==> src/rtl/hms_bcd_counter.sv <==
`timescale 1ns/1ps
// hms_bcd_counter: BCD time-of-day counter (hh:mm:ss) with a seconds prescaler,
// run/stop, and debounced clear / hour-set / minute-set pushbuttons.
// Optional feature macro: HMS_12H_EN selects the 12-hour build (01..12 with oPM).
// Without it the counter runs 00..23 and oPM is tied low.
module hms_bcd_counter #(
    parameter int CLK_HZ = 50_000_000
) (
    input  logic       iCLK_50MHZ,
    input  logic       iRST_N,
    input  logic       iRUN,
    input  logic       iKEY_CLR_N,
    input  logic       iKEY_HR_N,
    input  logic       iKEY_MIN_N,
    output logic [3:0] oTensBin3,
    output logic [3:0] oOnesBin3,
    output logic [3:0] oTensBin2,
    output logic [3:0] oOnesBin2,
    output logic [3:0] oTensBin1,
    output logic [3:0] oOnesBin1,
    output logic       oPM,
    output logic       oTick
);

    localparam int              PW      = $clog2(CLK_HZ);
    localparam logic [PW-1:0]   PRE_MAX = PW'(CLK_HZ - 1);
    localparam int              DEB_DIV = (CLK_HZ / 1000 < 1) ? 1 : CLK_HZ / 1000;
    localparam int              DW      = (DEB_DIV > 1) ? $clog2(DEB_DIV) : 1;
    localparam logic [DW-1:0]   DEB_MAX = DW'(DEB_DIV - 1);
`ifdef HMS_12H_EN
    localparam logic [7:0]      HR_RESET = 8'h12;
`else
    localparam logic [7:0]      HR_RESET = 8'h00;
`endif
    // Key vector bit positions.
    localparam int K_CLR = 0;
    localparam int K_HR  = 1;
    localparam int K_MIN = 2;

    logic [PW-1:0]   pre_q, pre_d;
    logic [DW-1:0]   deb_cnt_q, deb_cnt_d;
    logic [7:0]      sec_q, sec_d;
    logic [7:0]      min_q, min_d;
    logic [7:0]      hr_q, hr_d;
    logic            tick_q, tick_d;
    logic [2:0]      sync1_q, sync1_d;
    logic [2:0]      sync2_q, sync2_d;
    logic [2:0][2:0] hist_q, hist_d;
    logic [2:0]      pressed_q, pressed_d;
    logic [2:0]      press_q, press_d;
`ifdef HMS_12H_EN
    logic            pm_q, pm_d;
`endif
    logic            strobe;
    logic            tick;
    logic            carry_min;
    logic            carry_hr;

    // BCD mod-60 increment of a {tens, ones} pair.
    function automatic logic [7:0] inc_bcd60(input logic [7:0] v);
        logic [7:0] r;
        if (v[3:0] != 4'd9)      r = {v[7:4], v[3:0] + 4'd1};
        else if (v[7:4] != 4'd5) r = {v[7:4] + 4'd1, 4'd0};
        else                     r = 8'h00;
        return r;
    endfunction

    // BCD hour increment following the configured hour sequence.
    function automatic logic [7:0] inc_hours(input logic [7:0] v);
        logic [7:0] r;
`ifdef HMS_12H_EN
        if (v == 8'h12)          r = 8'h01;
`else
        if (v == 8'h23)          r = 8'h00;
`endif
        else if (v[3:0] == 4'd9) r = {v[7:4] + 4'd1, 4'd0};
        else                     r = {v[7:4], v[3:0] + 4'd1};
        return r;
    endfunction

    // Key synchronizers, 1 kHz debounce strobe and 4-sample stable filter.
    always_comb begin
        // NOTE: every comb output gets a default first so no path leaves it unassigned (no latch).
        sync1_d   = {iKEY_MIN_N, iKEY_HR_N, iKEY_CLR_N};
        sync2_d   = sync1_q;
        strobe    = (deb_cnt_q == DEB_MAX);
        deb_cnt_d = strobe ? '0 : deb_cnt_q + DW'(1);
        hist_d    = hist_q;
        pressed_d = pressed_q;
        press_d   = '0;
        for (int i = 0; i < 3; i++) begin
            if (strobe) begin
                hist_d[i] = {hist_q[i][1:0], sync2_q[i]};
                // Current sample plus the three held ones: four consecutive samples.
                if (!sync2_q[i] && hist_q[i] == 3'b000) begin
                    pressed_d[i] = 1'b1;
                    press_d[i]   = !pressed_q[i];
                end else if (sync2_q[i] && hist_q[i] == 3'b111) begin
                    pressed_d[i] = 1'b0;
                end
            end
        end
    end

    // Prescaler, BCD carry chain and set keys; CLR over set keys over tick carry.
    always_comb begin
        pre_d     = pre_q;
        sec_d     = sec_q;
        min_d     = min_q;
        hr_d      = hr_q;
        tick_d    = 1'b0;
        carry_min = 1'b0;
        carry_hr  = 1'b0;
`ifdef HMS_12H_EN
        pm_d      = pm_q;
`endif
        tick = iRUN && (pre_q == PRE_MAX);
        if (iRUN) pre_d = tick ? '0 : pre_q + PW'(1);

        if (tick) begin
            sec_d     = inc_bcd60(sec_q);
            carry_min = (sec_q == 8'h59);
            tick_d    = 1'b1;
        end

        // A minute set absorbs any carry arriving from seconds in the same cycle.
        if (press_q[K_MIN]) begin
            min_d = inc_bcd60(min_q);
        end else if (carry_min) begin
            min_d    = inc_bcd60(min_q);
            carry_hr = (min_q == 8'h59);
        end

        // An hour set and a carry into hours together still advance hours once.
        if (press_q[K_HR] || carry_hr) begin
            hr_d = inc_hours(hr_q);
`ifdef HMS_12H_EN
            if (hr_q == 8'h11) pm_d = !pm_q;
`endif
        end

        if (press_q[K_CLR]) begin
            pre_d  = '0;
            sec_d  = 8'h00;
            min_d  = 8'h00;
            hr_d   = HR_RESET;
            tick_d = 1'b0;
`ifdef HMS_12H_EN
            pm_d   = 1'b0;
`endif
        end
    end

    // State registers; keys reset to the released level.
    always_ff @(posedge iCLK_50MHZ or negedge iRST_N) begin
        if (!iRST_N) begin
            pre_q     <= '0;
            deb_cnt_q <= '0;
            sec_q     <= 8'h00;
            min_q     <= 8'h00;
            hr_q      <= HR_RESET;
            tick_q    <= 1'b0;
            sync1_q   <= 3'b111;
            sync2_q   <= 3'b111;
            hist_q    <= '1;
            pressed_q <= '0;
            press_q   <= '0;
`ifdef HMS_12H_EN
            pm_q      <= 1'b0;
`endif
        end else begin
            // NOTE: non-blocking so every flop samples pre-edge values regardless of statement order.
            pre_q     <= pre_d;
            deb_cnt_q <= deb_cnt_d;
            sec_q     <= sec_d;
            min_q     <= min_d;
            hr_q      <= hr_d;
            tick_q    <= tick_d;
            sync1_q   <= sync1_d;
            sync2_q   <= sync2_d;
            hist_q    <= hist_d;
            pressed_q <= pressed_d;
            press_q   <= press_d;
`ifdef HMS_12H_EN
            pm_q      <= pm_d;
`endif
        end
    end

    assign oTensBin3 = hr_q[7:4];
    assign oOnesBin3 = hr_q[3:0];
    assign oTensBin2 = min_q[7:4];
    assign oOnesBin2 = min_q[3:0];
    assign oTensBin1 = sec_q[7:4];
    assign oOnesBin1 = sec_q[3:0];
    assign oTick     = tick_q;
`ifdef HMS_12H_EN
    assign oPM       = pm_q;
`else
    assign oPM       = 1'b0;
`endif

endmodule
==> config.mk <==
export PLATFORM = asap7
export DESIGN_NAME = hms_bcd_counter
export DESIGN_NICKNAME = d
export VERILOG_FILES = /design/src/rtl/hms_bcd_counter.sv
export SDC_FILE = /design/constraint.sdc
export NUM_CORES = 1
export LEC_CHECK = 0
export BUFFER_PORTS_ARGS = -buffer_cell BUFx2_ASAP7_75t_R
export CORE_MARGIN = 1.5
export CORE_UTILIZATION = 30
export CORNER = TC
export CTS_CLUSTER_SIZE = 28
export DETAILED_ROUTE_END_ITERATION = 6
export SYNTH_ARGS = -nofsm -noshare
export SYNTH_HDL_FRONTEND = slang
export SYNTH_SLANG_ARGS = --single-unit
==> constraint.sdc <==
# times in ps, capacitances in fF
create_clock -name iCLK_50MHZ -period 410 [get_ports iCLK_50MHZ]
set_input_delay 82 -clock iCLK_50MHZ [delete_from_list [all_inputs] [get_ports iCLK_50MHZ]]
set_output_delay 82 -clock iCLK_50MHZ [all_outputs]
set_load 2 [all_outputs]
### Yosys cells after proc, flatten, opt, wreduce, memory -nomap -nowiden

Cells that the tools add are included.

| word-level totals | value |
|---|---|
| bits in registers | 88 |

| operators by class | value |
|---|---|
| $add $sub $neg | 8 |
| equality and inequality tests | 14 |
| mux-type cells | 34 |
| reductions and logical operators | 30 |

Operators by type and width:

| cell | number |
|---|---|
| 8-bit 2-to-1 mux | 13 |
| 26-bit 2-to-1 mux | 3 |
| 26-bit by 1-bit adder with 26-bit output, second input constant | 1 |
| 26-bit == test, second input constant | 1 |
| 4-bit by 1-bit adder with 4-bit output, second input constant | 6 |
| 1-bit 2-to-1 mux | 17 |
| 16-bit by 1-bit adder with 16-bit output, second input constant | 1 |
| 16-bit == test, second input constant | 1 |
| 8-bit by 7-bit == test with 1-bit output, second input constant | 2 |
| 16-bit 2-to-1 mux | 1 |
| 2-bit nonzero test | 6 |
| 2-bit AND reduction | 5 |
| 3-bit == test, second input constant | 3 |
| 3-bit logical NOT | 3 |
| 8-bit by 6-bit == test with 1-bit output, second input constant | 1 |
| 4-bit by 3-bit inequality test with 1-bit output, second input constant | 2 |
| 4-bit inequality test, second input constant | 2 |
| 1-bit logical AND | 7 |
| 1-bit logical NOT | 6 |
| 3-bit nonzero test | 2 |
| 4-bit == test, second input constant | 1 |
| 2-bit inequality test, second input constant | 1 |
| 1-bit logical OR | 1 |

### Logic depth before layout (Yosys ltp)

Gate-level depths: netlist of the first run.

| depth | value |
|---|---|
| depth after elaboration | 8 |
| gate-level depth with buffers | 7 |
| gate-level depth less buffers | 6 |

### Worst setup path after synthesis of the first run

OpenSTA, ideal clock, no wires.

| timing | value |
|---|---|
| path type | register -> register |
| start | register deb_cnt_q[0] |
| end | register deb_cnt_q[14] |
| arrival time | 317.9 ps |
| data required time | 391.2 ps |
| slack | 73.2 ps |
| cell stages (with the launch flop) | 7 |
| buffers on the path | 0 |
| clock period less this slack | 336.8 ps |
| path through | DFFASRHQNx1 > OR4x1 > OR4x1 > OR3x1 > OR3x1 > XOR2x2 > AND2x2 |

| between the ends | value |
|---|---|
| longest elaborated chain between the ends | 2 |

RTL lines:

| element | RTL line | RTL |
|---|---|---|
| start: declaration | 41 | `logic [DW-1:0] deb_cnt_q, deb_cnt_d;` |
| start signal: assignment | 174 | `deb_cnt_q <= deb_cnt_d;` |
| 16-bit by 1-bit adder with 16-bit output / 16-bit == test (equally long branches) | 87, 86 |  |
| 16-bit 2-to-1 mux * | 87 | `deb_cnt_d = strobe ? '0 : deb_cnt_q + DW'(1);` |
| named net deb_cnt_d[14] | 41 |  |

The timed path passes the listed nets; every way through them passes the cells marked *.
A chain may end at the register's enable or synchronous reset.

### Worst setup path after layout of the first run

| timing | value |
|---|---|
| start | register pre_q[0] |
| end | register hr_q[6] |

| between the ends | value |
|---|---|
| longest elaborated chain between the ends | 8 |

RTL lines:

| element | RTL line | RTL |
|---|---|---|
| start: declaration | 40 | `logic [PW-1:0] pre_q, pre_d;` |
| start signal: assignment | 173 | `pre_q <= pre_d;` |
| 26-bit == test | 117 | `tick = iRUN && (pre_q == PRE_MAX);` |
| 1-bit logical AND | 117 |  |
| 1-bit 2-to-1 mux | 120 | `if (tick) begin` |
| 1-bit 2-to-1 mux | 129 | `end else if (carry_min) begin` |
| 1-bit 2-to-1 mux | 127 | `if (press_q[K_MIN]) begin` |
| 1-bit logical OR | 135 | `if (press_q[K_HR] \|\| carry_hr) begin` |
| 2-bit nonzero test (no source line) | n/a |  |
| 2-bit AND reduction (no source line) | n/a |  |
| end signal: assignment | 177 | `hr_q <= hr_d;` |
| end: declaration | 44 | `logic [7:0] hr_q, hr_d;` |

Every way passes these cells.

==> results of run 1 <==
-- state kept, by name (all words and copies together) (netlist names) --
signal,flops
pre_q,26
pressed_q,3
sync1_q,3
deb_cnt_q,16
sec_q,8
hist_q,9
sync2_q,3
oTick,1
hr_q,8
press_q,3
min_q,8
-- metrics by stage --
step	setup WS [ps]	hold WS (ps)	std cells	cell area (um^2)	power (mW)
CTS	48.1	10.2	684	77.8	0.387
global placement	57.5	47.4	669	76.1	0.234
global route	33.1	5.16	684	77.8	0.398
floorplan	73.2	46.6	537	71.2	0.224
detailed placement	48.3	47.8	669	76.1	0.235
finish	47.1	12.9	684	77.8	0.382
-- cell families after synthesis --
group           Yosys count  synth area share
simple gates            205             0.283
flops                    88             0.495
compound gates           79             0.135
buf+inv                  59            0.0452
xor+xnor                 17            0.0405
other cells               2           0.00130
-- Yosys cell counts (all sizes together) (7+ instances only) --
library cell,instances
NAND2,22
BUF,12
XOR2,10
XNOR2,7
AND2,32
AND4,21
OAI21,11
DFFASRHQN,88
INV,47
OA21,12
OR4,18
AO32,9
AO21,21
OR2,14
AND3,34
AOI21,12
NOR2,14
OR3,38
-- worst paths after layout --
| check | cells past startpoint | endpoint |
|---|---|---|
| setup / recovery | 6 | hr_q[6] |
| hold / removal | 1 | sync1_q[0] |
| setup reg to reg | 6 | hr_q[6] |
| hold reg to reg | 1 | sync2_q[0] |
| max in group asynchronous | 2 | pre_q[4] |
| min in group asynchronous | 1 | deb_cnt_q[9] |
-- power by group through the flow --
stage	logic, mW	clock network (mW)	registers [mW]
finish	0.0464	0.153	0.183
floorplan	0.0374	0	0.187
global placement	0.0457	0	0.188
global route	0.0492	0.165	0.184
CTS	0.0463	0.157	0.183
detailed placement	0.0461	0	0.189
-- worst register-to-register path, stage by stage (launching register included) --
cell	delay, ps
DFFASRHQNx1	77
OR4x1	51
OR2x2	36
OR3x1	42
OR4x1	68
NAND2x1	41
AO32x1	32
-- layout by cell type (no fill, tap or decap), types with 2 or more instances in the layout --
cell type,count
XNOR2x2,7
DFFASRHQNx1,88
NOR2x1,14
AOI21x1,12
XOR2x2,10
INVx2,2
TIEHIx1,88
OR3x1,38
OAI21x1,11
AND5x1,4
OA211x2,4
BUFx4,9
BUFx8,2
INVx1,45
OA21x2,12
BUFx3,3
BUFx2,30
OR2x2,14
AO21x1,21
AOI211x1,2
AO31x2,3
OA22x2,3
OR5x1,4
AND3x1,33
INVx3,2
NOR3x1,3
BUFx6f,2
NAND2x1,22
OR4x1,18
AO32x1,9
AND2x2,32
AND4x1,21
-- layout make-up --
class,instances,share of cell area
clock inverter,2,0.00187
tie,89,0.0500
clock buffer,13,0.0199
inverter,47,0.0268
sequential,88,0.429
multi-input combinational,301,0.397
timing repair buffer,34,0.0343
tap,110,0.0412
-- routing by layer --
metal	up-vias	global-route usage
M6	0	0
M3	212	0.0950
M7	-	0
M1	1731	-
M5	0	0.0102
M2	2624	0.108
M4	29	0.0196
==> metrics, run 1 <==
status=finished clean; sequential area share after synthesis=0.495; die area=323 um^2; Setup CP Type=flop to flop; CTS tree=done; Mapped Avg Cell Area=0.150 um^2; DR WL M3=622 um; Data required, critical path=458 ps; CP max-delay cell=DFFASRHQNx1; vias=4596; largest area contributor in the netlist=DFFASRHQNx1; register area=33.4 um^2; combinational share of power=0.121; Final Critical Period=363 ps; vias per inst=6.72; Crit Path Max Fanout=10; I/O pin total=32; most used cell, CP=OR4x1; root buf cell=BUFx4; synthesized area=67.4 um^2; worst reg2reg path startpoint=pre_q[0]; Max Clk Rate=2760 MHz; drt pass-1 iters=4; CTS resizes=0; # H-tree levels=3; worst-margin pin slew=203 ps; RSZ-0062 raised after global routing=false; detailed placement HPWL=889 um; CTS sink cnt=88; clock network fraction of design power=0.400; Worst Setup SP=pre_q[0]; Synth area leaders=DFFASRHQNx1 50%, OR3x1 4.9%, AND3x1 4.3%, AND2x2 4.2%, AND4x1 3.2%; Total Wirelength=1240 um; Max-Cap Viols=0; drt wl/cell=1.81 um; antenna viol nets, final=0; final setup TNS=0 ps; Net Sw Frac=0.304; WP data arrival=411 ps; postcts setup bufs=0; Max IR drop VDD=0.00216 V; Worst-Skew Late Latency=67 ps; Initial Util=0.303; DRT iter0 DRCs=146; wire length on M2=499 um; FF+latch count, synth=88; worst hold start=iKEY_CLR_N; Largest delay share family, worst path=simple AND/OR/NAND/NOR gates; total grt overflow=0; P per Cell Area=4920 nW/um^2; max_slew headroom=0.366; Buf/Inv on CP=0; register-to-register setup slack=47 ps; skew final=5.79 ps; Pint=266 uW; Post-synth ARST share=1.00; NumNets Final=576; Hold/Removal Path Class=input port to flop; Mapped Cells=450; endpoints failing hold=0; Post-synth top flop=DFFASRHQNx1; # rows=55; total CTS buffers=9; crit-path cells=OR4x1, OR2x2, OR3x1, OR4x1, NAND2x1, AO32x1; n_diodes=0; fillers=1086; Worst setup EP type=flop; first-pass GRT wire length=2060 um; total track usage=0.0477; Sw Pwr=116 uW; Port-buffer cells=30; fin crit share=0.885; largest net degree at the start of global routing=53; synth warn=1; fin. max-slew vios=0; Clock transition at path regs=27 ps; crit-path max cell delay=77 ps; Setup-failing EPs final=0; sequential power share=0.479; Placer Congestion=0.551; Syn-to-layout area delta=15.5%; highest routed layer=M5; die width=18.0 um; drc violations=0; Synth cell types=34; Core Area=222 um^2; leak pwr=57.5 nW; multi-input logic area=30.9 um^2; M4 WL post-DR=95 um; Synth top area share=0.495; CTS Hold Bufs=0; vias in the first global route=4276; utilization after layout=0.350; Worst setup SP type=flop; fraction of layout instances using a drive strength above 1=0.240; Max clock buf depth=2; die height=18.0 um
No activity file was read; power rests on OpenSTA's default activity.
==> run 2, diff against run 1 <==
--- a/config.mk
+++ b/config.mk
@@ -11,6 +11,7 @@
 export CORNER = TC
 export CTS_CLUSTER_SIZE = 28
 export DETAILED_ROUTE_END_ITERATION = 6
+export RECOVER_POWER = 50
 export SYNTH_ARGS = -nofsm -noshare
 export SYNTH_HDL_FRONTEND = slang
 export SYNTH_SLANG_ARGS = --single-unit
==> run 2 against run 1 <==
Utilization shrank 0.072 points. Cell count is the same. Global-route usage is the same. Worst setup slack lost 2.0 ps. Maximum frequency shrank 0.56%. Sequential share of layout area grew 0.089 points. Sequential cell count is the same. Via count grew 0.13%. Worst hold slack is essentially flat. Combinational power shrank 0.9%. Critical path type unchanged. Critical endpoint unchanged.
==> metrics, run 2 (synthesized netlist as in run 1, its figures left out) <==
CTS Hold Bufs=0 (unchanged); M4 WL post-DR=95 um (unchanged); Syn-to-layout area delta=15.2%; setup ws final=45.0 ps (-2.05 ps); Initial Util=0.303 (unchanged); Biggest register=pre_q; WP data arrival=413 ps (+2 ps); postcts setup bufs=0 (unchanged); NumNets Final=576 (unchanged); detailed placement HPWL=889 um (unchanged); Buf/Inv on CP=0 (unchanged); first-pass GRT wire length=2060 um (unchanged); Largest register FFs=26 (unchanged); Setup CP Type=flop to flop; Worst-Skew Late Latency=67 ps (about the same); largest net degree at the start of global routing=53 (unchanged); Placer Congestion=0.551 (unchanged); Total Wirelength=1240 um (unchanged); drc violations=0 (unchanged); pre-CTS worst setup slack=48.3 ps (unchanged); Core Area=222 um^2 (unchanged); root buf cell=BUFx4; utilization after layout=0.349 (-0.000723); clock network fraction of design power=0.399 (about the same); total track usage=0.0477 (unchanged); I/O pin total=32 (unchanged); CTS resizes=0 (unchanged); Clock transition at path regs=27 ps (about the same); CTS tree=done; DRT iter0 DRCs=153 (+4.8%); Finished Layout Cells=684 (unchanged); worst hold slack=12.8 ps (-0.0203 ps); # H-tree levels=3 (unchanged); CP max-delay cell=DFFASRHQNx1; n_diodes=0 (unchanged); die height=18.0 um (unchanged); Data required, critical path=458 ps (about the same); antenna viol nets, final=0 (unchanged); die area=323 um^2 (unchanged); wire length on M2=500 um (+0.20%); Max Clk Rate=2740 MHz (-0.56%); vias=4602 (+0.13%); most used cell, CP=OR4x1; Setup-failing EPs final=0 (unchanged); vias in the first global route=4276 (unchanged); drt wl/cell=1.81 um (unchanged); Port-buffer cells=30 (unchanged); final setup TNS=0 ps (unchanged); endpoints failing hold=0 (unchanged); DR WL M3=621 um (-0.16%); sequential power share=0.480 (about the same); Pint=266 uW (about the same); most frequent cells in the layout=88 x DFFASRHQNx1, 88 x TIEHIx1, 45 x INVx1; Max clock buf depth=2 (unchanged); # rows=55 (unchanged); drt pass-1 iters=4 (unchanged); leak pwr=57.1 nW (-0.78%); RSZ-0062 raised after global routing=false; worst-margin pin slew=273 ps (+69.7 ps); status=finished clean; biggest regs=pre_q x26, deb_cnt_q x16, hist_q x9; Hold/Removal Path Class=input port to flop; placed cell count=669 (unchanged); power consumption=382 uW (-0.15%); Crit Path Max Fanout=10 (unchanged); Max IR drop VDD=0.00216 V (about the same); Worst setup SP type=flop; combinational share of power=0.121 (about the same); P per Cell Area=4920 nW/um^2 (about the same); Sw Pwr=116 uW (-0.26%); die width=18.0 um (unchanged); Worst setup EP type=flop; fin. max-slew vios=0 (unchanged); Net Sw Frac=0.304 (-0.000330); max_slew headroom=0.148 (-0.218); skew final=5.79 ps (+0.0000400 ps); Largest delay share family, worst path=simple AND/OR/NAND/NOR gates; total CTS buffers=9 (unchanged); Max-Cap Viols=0 (unchanged); Final Critical Period=365 ps (+2.05 ps); total grt overflow=0 (unchanged); crit-path cells=OR4x1, OR2x2, OR3x1, OR4x1, NAND2x1, AO32x1; crit-path max cell delay=77 ps (about the same); CTS sink cnt=88 (unchanged); Placed Area=76.1 um^2 (unchanged); vias per inst=6.73 (+0.13%); final instance area=77.6 um^2 (-0.21%); fin crit share=0.890 (+0.00500); fraction of layout instances using a drive strength above 1=0.240 (unchanged)
-- run 2: cell types whose count changed in the layout (fill, tap and decap cells not counted) --
cell,before,now
BUFx6f,2,0
BUFx2,30,33
BUFx3,3,2
-- run 2: worst paths after layout --
check | start | to | slack, ps | depth (start not counted)
hold / removal | iKEY_CLR_N | sync1_q[0] | 13 | 1
hold reg to reg | sync1_q[0] | sync2_q[0] | 46 | 1
setup reg to reg | pre_q[0] | hr_q[6] | 45 | 6
max in group asynchronous | iRST_N | pre_q[4] | 161 | 2
setup / recovery | pre_q[0] | hr_q[6] | 45 | 6
min in group asynchronous | iRST_N | deb_cnt_q[9] | 57 | 1
-- run 2: power by group through the flow --
stage	clock network (mW)	registers [mW]	logic, mW
6_report	0.152	0.183	0.0460
4_1_cts	0.157	0.183	0.0463
3_5_place_dp	0	0.189	0.0461
5_1_grt	0.165	0.184	0.0489
3_3_place_gp	0	0.188	0.0457
2_1_floorplan	0	0.187	0.0374
-- run 2: layout make-up --
type	count	area [um^2]
clock buffers	13	1.55
clock inverters	2	0.146
fillers	1088	145
inverters	47	2.08
multi-input cells	301	30.9
flip-flops and latches	88	33.4
well taps	110	3.21
tie cells	89	3.89
repair buffers	34	2.51
-- run 2: per-layer routing --
metal | part of all wire | global-route usage
M7 | 0 | 0
M6 | 0 | 0
M5 | 0.015 | 0.0102
M4 | 0.077 | 0.0196
M3 | 0.50 | 0.0950
M2 | 0.40 | 0.108
